### src/rtl/cache_line_adapter.sv
`default_nettype none
// ============================================================================
// Module   : cache_line_adapter
// Purpose  : Converts 256-bit cache line fills/writebacks into 4-beat 64-bit
//            bursts and gathers read beats back into a full line.
// Revision : 1.0
// ============================================================================
module cache_line_adapter #(
    parameter int ADDR_WIDTH = 32,
    parameter int LINE_WIDTH = 256,
    parameter int BEAT_WIDTH = 64
) (
    input  logic                  clk,
    input  logic                  rst_n,
    input  logic [ADDR_WIDTH-1:0] dfp_addr,
    input  logic                  dfp_read,
    input  logic                  dfp_write,
    input  logic [LINE_WIDTH-1:0] dfp_wdata,
    output logic [LINE_WIDTH-1:0] dfp_rdata,
    output logic                  dfp_resp,
    output logic [ADDR_WIDTH-1:0] bmem_addr,
    output logic                  bmem_read,
    output logic                  bmem_write,
    output logic [BEAT_WIDTH-1:0] bmem_wdata,
    input  logic                  bmem_ready,
    input  logic [ADDR_WIDTH-1:0] bmem_raddr,
    input  logic [BEAT_WIDTH-1:0] bmem_rdata,
    input  logic                  bmem_rvalid
);

    localparam int BEATS      = LINE_WIDTH / BEAT_WIDTH;
    localparam int CNT_W      = $clog2(BEATS);
    localparam int LINE_BYTES = LINE_WIDTH / 8;

    typedef enum logic [2:0] {
        S_IDLE     = 3'd0,
        S_RD_CMD   = 3'd1,
        S_RD_DATA  = 3'd2,
        S_WR_BEATS = 3'd3,
        S_RESP     = 3'd4
    } state_t;

    state_t                state_q;
    logic [CNT_W-1:0]      cnt_q;
    logic [CNT_W-1:0]      cnt_d;
    logic [ADDR_WIDTH-1:0] addr_q;
    logic [LINE_WIDTH-1:0] line_q;

    logic [ADDR_WIDTH-1:0] w_req_addr;
    logic                  w_last;
    logic                  w_beat_hit;
    logic [LINE_WIDTH-1:0] w_fill_line;

    // Masking (rather than slicing) keeps every address bit in use.
    assign w_req_addr = dfp_addr & ~ADDR_WIDTH'(LINE_BYTES - 1);
    assign cnt_d      = cnt_q + 1'b1;
    assign w_last     = (cnt_q == CNT_W'(BEATS - 1));
    assign w_beat_hit = bmem_rvalid && (bmem_raddr == addr_q);

    always_comb begin
        w_fill_line = line_q;
        w_fill_line[int'(cnt_q)*BEAT_WIDTH +: BEAT_WIDTH] = bmem_rdata;
    end

    always_ff @(posedge clk or negedge rst_n) begin
        if (!rst_n) begin
            state_q    <= S_IDLE;
            cnt_q      <= '0;
            addr_q     <= '0;
            line_q     <= '0;
            dfp_rdata  <= '0;
            dfp_resp   <= 1'b0;
            bmem_addr  <= '0;
            bmem_read  <= 1'b0;
            bmem_write <= 1'b0;
            bmem_wdata <= '0;
        end else begin
            dfp_resp <= 1'b0;
            case (state_q)
                S_IDLE: begin
                    cnt_q <= '0;
                    // Writeback has priority so a dirty victim leaves before the fill.
                    if (dfp_write) begin
                        addr_q     <= w_req_addr;
                        line_q     <= dfp_wdata;
                        bmem_addr  <= w_req_addr;
                        bmem_write <= 1'b1;
                        bmem_wdata <= dfp_wdata[BEAT_WIDTH-1:0];
                        state_q    <= S_WR_BEATS;
                    end else if (dfp_read) begin
                        addr_q    <= w_req_addr;
                        bmem_addr <= w_req_addr;
                        bmem_read <= 1'b1;
                        state_q   <= S_RD_CMD;
                    end
                end
                S_RD_CMD: begin
                    if (bmem_ready) begin
                        bmem_read <= 1'b0;
                        cnt_q     <= '0;
                        state_q   <= S_RD_DATA;
                    end
                end
                S_RD_DATA: begin
                    if (w_beat_hit) begin
                        line_q <= w_fill_line;
                        cnt_q  <= cnt_d;
                        if (w_last) begin
                            dfp_rdata <= w_fill_line;
                            dfp_resp  <= 1'b1;
                            state_q   <= S_RESP;
                        end
                    end
                end
                S_WR_BEATS: begin
                    if (bmem_ready) begin
                        if (w_last) begin
                            bmem_write <= 1'b0;
                            dfp_resp   <= 1'b1;
                            state_q    <= S_RESP;
                        end else begin
                            cnt_q      <= cnt_d;
                            bmem_wdata <= line_q[int'(cnt_d)*BEAT_WIDTH +: BEAT_WIDTH];
                        end
                    end
                end
                S_RESP: begin
                    state_q <= S_IDLE;
                end
                default: begin
                    state_q <= S_IDLE;
                end
            endcase
        end
    end

endmodule
`default_nettype wire

### config.mk
export PLATFORM = asap7
export DESIGN_NAME = cache_line_adapter
export DESIGN_NICKNAME = d
export VERILOG_FILES = /design/src/rtl/cache_line_adapter.sv
export SDC_FILE = /design/constraint.sdc
export NUM_CORES = 1
export LEC_CHECK = 0
export BUFFER_PORTS_ARGS = -buffer_cell BUFx3_ASAP7_75t_R
export CORE_UTILIZATION = 40
export CORNER = BC
export CTS_CLUSTER_DIAMETER = 40
export DETAILED_ROUTE_END_ITERATION = 16
export HOLD_SLACK_MARGIN = 15.0
export PLACE_DENSITY = 0.65
export SYNTH_ARGS = -nofsm -noshare
export SYNTH_HDL_FRONTEND = slang
export SYNTH_SLANG_ARGS = --single-unit
### constraint.sdc
# times in ps, capacitances in fF
create_clock -name clk -period 591 [get_ports clk]
set_clock_uncertainty 10 [all_clocks]
set_input_delay 29.55 -clock clk [delete_from_list [all_inputs] [get_ports clk]]
set_output_delay 29.55 -clock clk [all_outputs]
set_load 5 [all_outputs]
==> run_results.csv, run 1 <==
group,metric,value,unit
run_status,outcome,"finished, final reports clean",
final_layout,syn2layout_area_growth,43.2,%
placement,hpwl,11300,um
critical_path,critPathLaunchType,"register",
flow_run,max_cap_violations,0,
floorplan,die_y,37.6,um
final_layout,final_net_count,6744,
timing,min_period,468,ps
critical_path,reg2regPathDepth,6,
critical_path,critical-path-max-stage-delay,81,ps
logic_synthesis,synth-main-ff-cell,"DFFASRHQNx1",
critical_path,crit_arrival,523,ps
detailed_routing,drc,0,
final_layout,finalNonFillerCells,6707,
timing,finalSetupTns,0,ps
final_layout,fill_cells,6070,
global_routing,overflow,0,
detailed_routing,dr.pass1.iters,6,
timing,period_share,79.2,%
logic_synthesis,synth_area,507,um2
global_routing,first_global_vias,39738,
logic_synthesis,synthAdderAreaFrac,0,%
timing,final_hold_viol_count,0,
global_routing,grt_max_degree,103,
critical_path,r2r_slack,123,ps
floorplan,initial_core_util,40.3,%
final_layout,seq_area,232,um2
timing,finalSetupViolations,0,
global_routing,grtUsageTotal,13.6,%
global_routing,grt_pass1_wl,24000,um
critical_path,worstPathRequired,646,ps
clock_network,cts_buffers,36,
logic_synthesis,synth_compound_area_share,30.8,%
logic_synthesis,async_flop_share,100,%
critical_path,r2r-end,"bmem_wdata[39]",
timing,finalMaxSlewViolations,0,
power_and_ir_drop,p_leak,432,nW
detailed_routing,ant_nets,0,
floorplan,core_area,0.00126,mm2
critical_path,end_kind,"register",
logic_synthesis,synth_comb_area_leader,"compound AO/OA/AOI/OAI gates",
clock_network,cts_buffer_depth,3,
critical_path,cpMostUsedCell,"OA211x2",
logic_synthesis,synth_area_leader_cell,"DFFASRHQNx1",
placement,placed_cells,4882,
detailed_routing,viasPerCell,7.29,
logic_synthesis,ys_warn_count,1,
logic_synthesis,yosysUniqueCellTypes,33,
final_layout,multiInputGateArea,220,um2
detailed_routing,drt_iter0_markers,1190,
final_layout,drive_above_1_share,50.8,%
detailed_routing,wl_per_cell,2.64,um
timing,worst_slew_pin_slew,276,ps
critical_path,path_cells,"INVx3, BUFx6f, OA211x2, OR3x1, OA211x2, AO21x1",
timing,relSlewSlack,13.6,%
min_path,min_delay_worst_endpoint,"line_q[230]",
power_and_ir_drop,powerDensity,12100,mW/mm2
logic_synthesis,synth-seq-cells,611,
logic_synthesis,synth_xor_xnor_area_share,0.411,%
logic_synthesis,ys_seq_area_share,45.6,%
clock_network,clk_pin_slew_worst_paths,16,ps
critical_path,crit_family,"compound AO/OA/AOI/OAI gates",
floorplan,dieArea,0.00141,mm2
power_and_ir_drop,irDropWorstVdd,6.20,mV
timing,fmax,2140,MHz
logic_synthesis,syn_avg_cell_area,0.145,um2
critical_path,timing.rr.start,"cnt_q[1]",
critical_path,crit_fanout,66,
floorplan,io_pins,745,
logic_synthesis,synth.area.top_cells,"DFFASRHQNx1 46%, NAND2x1 8.0%, AOI22x1 7.4%",
floorplan,die_w,37.6,um
clock_network,cts.sinks,611,
final_layout,finish.instance_area,727,um2
placement,placedInstanceArea,583,um2
clock_network,post-cts-setup-buffers,0,
detailed_routing,vias,48861,
clock_network,root_buffer,"BUFx8",
timing,rsz0062_at_grt,"no",
placement,gp_congestion,0.594,
logic_synthesis,syn_inst,3492,
min_path,hold_start,"dfp_wdata[230]",
clock_network,worstSkewPairLatency,74,ps
critical_path,worst-path-buf-inv,2,
placement,port_buffers,734,
final_layout,antenna_cells,0,
floorplan,rows,131,
min_path,hp-class,"input port to register",
final_layout,final_util,57.7,%
clock_network,htreeDepth,2,
detailed_routing,routed_wl,17700,um
critical_path,slowest_stage,"DFFASRHQNx1",
clock_network,cts_tree,"built",
critical_path,crit_type,"register to register",
logic_synthesis,synth-simple-area-share,11.9,%
logic_synthesis,synth_top_area_share,45.6,%
timing,whs,16.5,ps
min_path,hold_depth,7,
[per-stage QoR]
stage / setup slack, ps / power (mW)
final: 123 / 8.77
after global routing: 117 / 8.98
after detailed placement: 172 / 6.48
after floorplan: 314 / 5.77
after global placement: 172 / 6.46
after CTS: 137 / 8.45
[power by group]
part	leakage [nW]	internal (mW)	total [mW]	switching (mW)
registers	77.1	2.10	2.47	0.362
logic	341	2.44	5.03	2.59
clock network	14.5	0.674	1.27	0.595
[final cells by class]
class / instances / share of cell area, %
clock buffer: 52 / 1.92
inverter: 491 / 2.96
clock inverter: 11 / 0.167
timing repair buffer: 2586 / 27.8
sequential: 611 / 31.9
tie: 616 / 3.71
tap: 328 / 1.32
multi-input combinational: 2012 / 30.2
[cells by family after synthesis]
family          count (synthesis)
compound gates               1310
buf+inv                       867
simple gates                  689
flops                         611
xor+xnor                       13
other cells                     2
[routing by layer]
metal / wire length (um) / part of all wire (%) / global-route usage (%)
M2: 5560 / 31 / 31.5
M3: 8730 / 49 / 27.5
M4: 2880 / 16 / 5.57
M5: 528 / 3.0 / 2.25
M6: 4 / 0.023 / 0
M7: 0 / 0 / 0
[layout by cell type (no fill, tap or decap), types with 2 or more instances in the layout]
master       count
BUFx2         1763
BUFx3          799
DFFASRHQNx1    611
TIEHIx1        611
INVx1          490
NAND2x1        456
OA21x2         349
OAI22x1        258
AOI22x1        258
AO21x1         224
OA211x2        198
AND3x1         130
OR3x1           64
BUFx16f         33
BUFx6f          24
BUFx8           11
XOR2x2          10
BUFx12           8
NOR2x1           7
NAND2x2          6
AND2x2           5
OR4x1            5
INVx3            5
OAI21x1          5
TIELOx1          5
AO22x1           4
AND4x1           4
AO21x2           4
OR2x2            4
AO221x1          3
XNOR2x2          3
OA22x2           3
INVx4            3
INVx5            3
OR5x1            2
AND5x1           2
[Yosys cell counts (all sizes together) (7+ instances only)]
cell type,n
AND3,132
AO21,228
AOI22,258
BUF,376
DFFASRHQN,611
INV,491
NAND2,462
NOR2,7
OA21,349
OA211,198
OAI22,258
OR3,66
XOR2,10
[worst min-delay path, delay by kind of cell]
family	cells	cell delay (ps)
buf+inv	5	66
compound gates	2	14
[registers in the layout, summed over array words and instances (netlist names)]
register / count
dfp_rdata: 256
line_q: 256
bmem_wdata: 64
addr_q: 27
state_q: 3
cnt_q: 2
bmem_read: 1
bmem_write: 1
dfp_resp: 1
[repair_timing]
action,in CTS,in global routing
gates resized for setup,0,0
hold buffers,993,768
setup endpoints to repair,0,0
hold endpoints to repair,925,928
[worst max-delay path by stage]
stage	depth (start not counted)	slack [ps]	to	from
3_3_place_gp	6	172	line_q[48]	cnt_q[1]
5_1_grt	6	117	bmem_wdata[38]	cnt_q[1]
4_1_cts	8	137	line_q[19]	cnt_q[1]
6_report	6	123	bmem_wdata[39]	cnt_q[1]
3_5_place_dp	6	172	line_q[19]	cnt_q[1]
2_1_floorplan	10	314	dfp_rdata[216]	addr_q[30]
(Power assumes the default switching activity.)
==> run 2, diff against run 1 <==
Settings changed: ABC_AREA from default to 1, PLACE_DENSITY 0.65 to 0.64.
Clock period 591 ps to 485 ps, I/O delays scaled along.
==> run 2 against run 1 <==
Net effect: the run now ends with slew limit unresolved; global-route usage down 0.89 points; via count up 17%; sequential cell count unchanged; synthesized cell count up 45%; final cell count up 25%; sequential share of layout area down 5.3 points; worst hold slack better by 2.2 ps; fmax up 7.6%; largest power group unchanged.
==> run_results.csv, run 2 <==
group,metric,value,unit
logic_synthesis,syn_avg_cell_area,0.126,um2
floorplan,io_pins,745,
placement,placedInstanceArea,725,um2
detailed_routing,routed_wl,19900,um
critical_path,cp-startpoint,"state_q[1]",
timing,finalSetupViolations,0,
logic_synthesis,async_flop_share,100,%
critical_path,crit_arrival,492,ps
floorplan,initial_core_util,40.4,%
clock_network,cts_buffers,38,
clock_network,cts_buffer_depth,3,
min_path,hp-class,"input port to register",
placement,port_buffers,734,
critical_path,crit_fanout,51,
power_and_ir_drop,p_int,6.72,mW
logic_synthesis,synth-simple-area-share,33.5,%
logic_synthesis,synth_compound_area_share,19.2,%
logic_synthesis,synthAdderAreaFrac,0,%
logic_synthesis,synth_xor_xnor_area_share,0.401,%
detailed_routing,drc,0,
logic_synthesis,ys_warn_count,1,
global_routing,grtUsageTotal,12.7,%
run_status,violations,"slew limit",
detailed_routing,vias,57018,
global_routing,grt_pass1_wl,28500,um
final_layout,antenna_cells,0,
critical_path,worstPathRequired,542,ps
detailed_routing,viasPerCell,6.80,
timing,finalSetupTns,0,ps
power_and_ir_drop,combPwrFrac,65.1,%
timing,fmax,2300,MHz
logic_synthesis,yosysUniqueCellTypes,33,
floorplan,dieArea,0.00177,mm2
logic_synthesis,synth_area_leader_cell,"DFFASRHQNx1",
min_path,hold_start,"bmem_rdata[54]",
clock_network,root_buffer,"BUFx8",
timing,final_hold_viol_count,0,
run_status,outcome,"finished, violations left",
final_layout,syn2layout_area_growth,36.3,%
final_layout,drive_above_1_share,39.7,%
timing,whs,18.7,ps
power_and_ir_drop,p_leak,483,nW
logic_synthesis,synth-main-ff-cell,"DFFASRHQNx1",
final_layout,final_util,55.0,%
placement,placed_cells,6520,
detailed_routing,drt_iter0_markers,1163,
detailed_routing,wl_per_cell,2.38,um
power_and_ir_drop,clkPwrFrac,13.2,%
placement,hpwl,12900,um
clock_network,clk_pin_slew_worst_paths,14,ps
global_routing,grt_max_degree,103,
critical_path,end_kind,"register",
power_and_ir_drop,design_power_total,12.5,mW
final_layout,finish.instance_area,873,um2
critical_path,timing.rr.start,"state_q[1]",
clock_network,worstSkewPairLatency,77,ps
logic_synthesis,synth.area.top_cells,"DFFASRHQNx1 36%, NAND3x1 13%, NAND2x1 12%",
power_and_ir_drop,irDropWorstVdd,5.73,mV
logic_synthesis,synth.most_common_cell,"NAND2x1",
critical_path,critPathLaunchType,"register",
clock_network,cts-resized-gates,0,
clock_network,cts_tree,"built",
logic_synthesis,synth_comb_area_leader,"simple AND/OR/NAND/NOR gates",
logic_synthesis,synth_area,641,um2
power_and_ir_drop,switching_share,46.5,%
floorplan,die_w,42.0,um
placement,place_ws,111,ps
global_routing,first_global_vias,49663,
final_layout,final_net_count,8371,
timing,worst_slew_pin_slew,373,ps
floorplan,die_y,42.0,um
clock_network,cts.sinks,611,
logic_synthesis,ys_seq_area_share,36.2,%
logic_synthesis,synth-seq-cells,611,
critical_path,crit_type,"register to register",
power_and_ir_drop,power_frac_seq,21.7,%
placement,gp_congestion,0.581,
final_layout,finalNonFillerCells,8379,
logic_synthesis,synth_top_area_share,36.2,%
timing,relSlewSlack,-16.5,%
power_and_ir_drop,powerDensity,14400,mW/mm2
final_layout,largestRegisters,"dfp_rdata x256, line_q x256, bmem_wdata x64",
logic_synthesis,yosys-top-cells-count,"895 x NAND2x1, 838 x INVx1, 650 x AO21x1, 611 x DFFASRHQNx1, 519 x NAND3x1",
timing,period_share,89.7,%
timing,layout_setup_ws,50.0,ps
flow_run,max_cap_violations,0,
detailed_routing,ant_nets,0,
detailed_routing,dr.pass1.iters,6,
timing,finalMaxSlewViolations,48,
timing,rsz0062_at_grt,"no",
floorplan,core_area,0.00159,mm2
final_layout,layout_commonest_cell,"BUFx2",
floorplan,rows,147,
power_and_ir_drop,p_sw,5.83,mW
timing,min_period,435,ps
logic_synthesis,syn_inst,5073,
global_routing,overflow,0,
final_layout,layout_common_cells,"1792 x BUFx2, 893 x NAND2x1, 835 x INVx1",
clock_network,htreeDepth,2,
==> run 2: final timing paths <==
path                                       end  slack [ps]  depth (start not counted)
min in group asynchronous           line_q[13]          19                          6
worst min-delay path            dfp_rdata[118]          19                          8
worst max-delay path               line_q[207]          50                         11
max in group asynchronous       dfp_rdata[110]         263                          7
worst min register to register   dfp_rdata[84]          36                          3
worst max register to register     line_q[207]          50                         11
==> run 2: power by group through the flow <==
| stage | sequential, mW | combinational [mW] | clock [mW] |
|---|---|---|---|
| 6_report | 2.72 | 8.17 | 1.66 |
| 5_1_grt | 2.74 | 8.47 | 1.72 |
| 4_1_cts | 2.71 | 7.86 | 1.67 |
| 3_5_place_dp | 2.74 | 6.75 | 0 |
| 3_3_place_gp | 2.73 | 6.73 | 0 |
| 2_1_floorplan | 2.66 | 5.91 | 0 |
==> run 2: kinds of logic (layout without fill, tap and decap cells) <==
family	Yosys count	in the layout
AO/OA/AOI/OAI	1188	1188
other	2	616
flip-flops	611	611
XOR/XNOR	16	16
buffers and inverters	1240	3564
AND/OR/NAND/NOR	2016	2016
==> run 2: area by class of cell <==
class	instances	area (um2)
multi-input combinational	3220	340
inverter	839	36.8
fill	7849	713
tie	616	26.9
clock inverter	13	1.88
timing repair buffer	2655	209
sequential	611	232
tap	368	10.7
clock buffer	57	15.0
==> run 2: per-layer routing <==
layer	wire, um	global-route usage (%)	vias up
M7	0	0	-
M6	0	0	0
M5	545	2.37	0
M4	2660	3.92	512
M3	9840	26.1	4190
M2	6870	29.8	31180
M1	-	-	21136
==> run 2: worst max-delay path: stages, from the launching register on <==
cell	delay, ps
DFFASRHQNx1	51
INVx1	26
AND3x4	49
INVx3	56
BUFx6f	36
AND2x2	41
BUFx2	15
AO21x1	16
BUFx2	16
NAND3x1	12
BUFx2	18
NAND2x1	6
==> run 2: repair_timing <==
item | CTS | global route
setup buffers | 0 | 0
hold buffers | 1319 | 468
hold endpoints to repair | 1100 | 282
==> run 3, diff against run 2 <==
Settings changed: CTS_BUF_LIST from default to BUFx2_ASAP7_75t_R.
==> run 3 against run 2 <==
Net effect: the flow still finishes with violations (slew limit); fmax fell by 6.1%; non-clock buffer count rose by 1017; die area did not move; wire length rose by 9.3%; clock-buffer cell count rose by 107; via count rose by 11%; total power rose by 4.2%; critical path depth rose by 1; highest routed layer is now M7; first-iteration DRC count rose by 14%.
==> run_results.csv, run 3 (synthesized netlist as in run 2, its figures left out) <==
group,metric,value,unit
global_routing,grt_max_degree,103,
power_and_ir_drop,design_power_total,13.1,mW
final_layout,syn2layout_area_growth,47.3,%
timing,finalMaxSlewViolations,105,
detailed_routing,routed_wl,21800,um
floorplan,core_area,0.00159,mm2
critical_path,critPathLaunchType,"register",
global_routing,overflow,0,
run_status,outcome,"finished, violations left",
floorplan,io_pins,745,
timing,relSlewSlack,-34.5,%
clock_network,htreeDepth,3,
final_layout,layout_common_cells,"2968 x BUFx2, 893 x NAND2x1, 835 x INVx1",
floorplan,die_y,42.0,um
final_layout,antenna_cells,0,
min_path,hp-class,"input port to register",
detailed_routing,ant_nets,0,
detailed_routing,viasPerCell,6.66,
clock_network,cts_tree,"built",
detailed_routing,drt_iter0_markers,1326,
final_layout,final_net_count,9463,
placement,port_buffers,734,
critical_path,crit_type,"register to register",
final_layout,largestRegisters,"dfp_rdata x256, line_q x256, bmem_wdata x64",
critical_path,crit_arrival,541,ps
clock_network,cts.sinks,611,
timing,finalSetupViolations,0,
timing,fmax,2160,MHz
timing,finalSetupTns,0,ps
timing,final_hold_viol_count,0,
global_routing,grtUsageTotal,12.9,%
clock_network,worstSkewPairLatency,100,ps
timing,rsz0062_at_grt,"no",
flow_run,max_cap_violations,0,
power_and_ir_drop,irDropWorstVdd,5.20,mV
final_layout,drive_above_1_share,47.2,%
timing,worst_slew_pin_slew,430,ps
critical_path,end_kind,"register",
power_and_ir_drop,p_leak,526,nW
critical_path,crit_fanout,51,
floorplan,initial_core_util,40.4,%
timing,period_share,95.5,%
detailed_routing,drc,0,
clock_network,cts_buffer_depth,3,
timing,min_period,463,ps
detailed_routing,dr.pass1.iters,6,
clock_network,root_buffer,"BUFx2",
run_status,violations,"slew limit",
floorplan,die_w,42.0,um
detailed_routing,vias,63377,
placement,hpwl,12900,um
placement,gp_congestion,0.581,
power_and_ir_drop,powerDensity,13800,mW/mm2
floorplan,dieArea,0.00177,mm2
global_routing,grt_pass1_wl,28600,um
critical_path,worstPathRequired,563,ps
clock_network,clk_pin_slew_worst_paths,19,ps
final_layout,layout_commonest_cell,"BUFx2",
detailed_routing,wl_per_cell,2.29,um
clock_network,cts_buffers,113,
global_routing,first_global_vias,50215,
floorplan,rows,147,
==> run 3: worst max-delay path, stage by stage (launching register included) <==
cell,delay [ps]
DFFASRHQNx1,52
INVx1,27
AND3x4,51
INVx3,56
BUFx6f,34
AND2x2,44
BUFx2,16
AO21x1,17
BUFx2,16
NAND3x1,11
BUFx2,19
NAND2x1,6
BUFx2,14
==> run 3: final timing paths <==
kind                               start        endpoint  slack [ps]  depth (start not counted)
max                           state_q[1]     line_q[208]          22                         12
min                        bmem_raddr[5]    dfp_rdata[7]          26                          9
max reg2reg                   state_q[1]     line_q[208]          22                         12
min reg2reg                dfp_rdata[92]   dfp_rdata[92]          36                          3
max in group asynchronous          rst_n   dfp_rdata[13]         256                         11
min in group asynchronous          rst_n  bmem_wdata[30]          26                         10
==> run 3: layout make-up <==
class / count / area (um2)
multi-input combinational: 3220 / 340
clock inverter: 32 / 1.97
inverter: 839 / 36.8
fill: 7469 / 642
clock buffer: 164 / 12.0
sequential: 611 / 232
tie: 616 / 26.9
timing repair buffer: 3672 / 283
tap: 368 / 10.7
==> run 3: through the flow <==
stage	instances	setup slack [ps]	cell area (um2)	util, %	hold slack (ps)
global placement	6520	110	725	45.7	14.6
finish	9522	21.7	944	59.5	26.0
global route	9522	6.65	944	59.5	14.4
detailed placement	6520	111	725	45.7	15.3
floorplan	5687	235	667	-	-2.65
CTS	8061	48.8	837	52.8	-54.5
==> run 3: what timing repair did <==
item                       4_1_cts  5_1_grt
setup buffers                    0        0
setup endpoints to repair        0        0
hold buffers                  1345     1460
hold endpoints to repair      1222      561
==> run 3: power by group <==
| group | switching [mW] | internal [mW] | total, mW |
|---|---|---|---|
| Sequential | 0.413 | 2.30 | 2.72 |
| Combinational | 4.92 | 4.17 | 9.10 |
| Clock | 0.789 | 0.463 | 1.25 |
==> run 3: per-layer routing <==
metal	vias up	routed length, um	track usage, %
M7	-	2	0.0156
M6	2	1	0.00350
M5	4	735	2.97
M4	750	3080	4.25
M3	5161	10800	25.9
M2	34090	7100	29.9
M1	23370	-	-
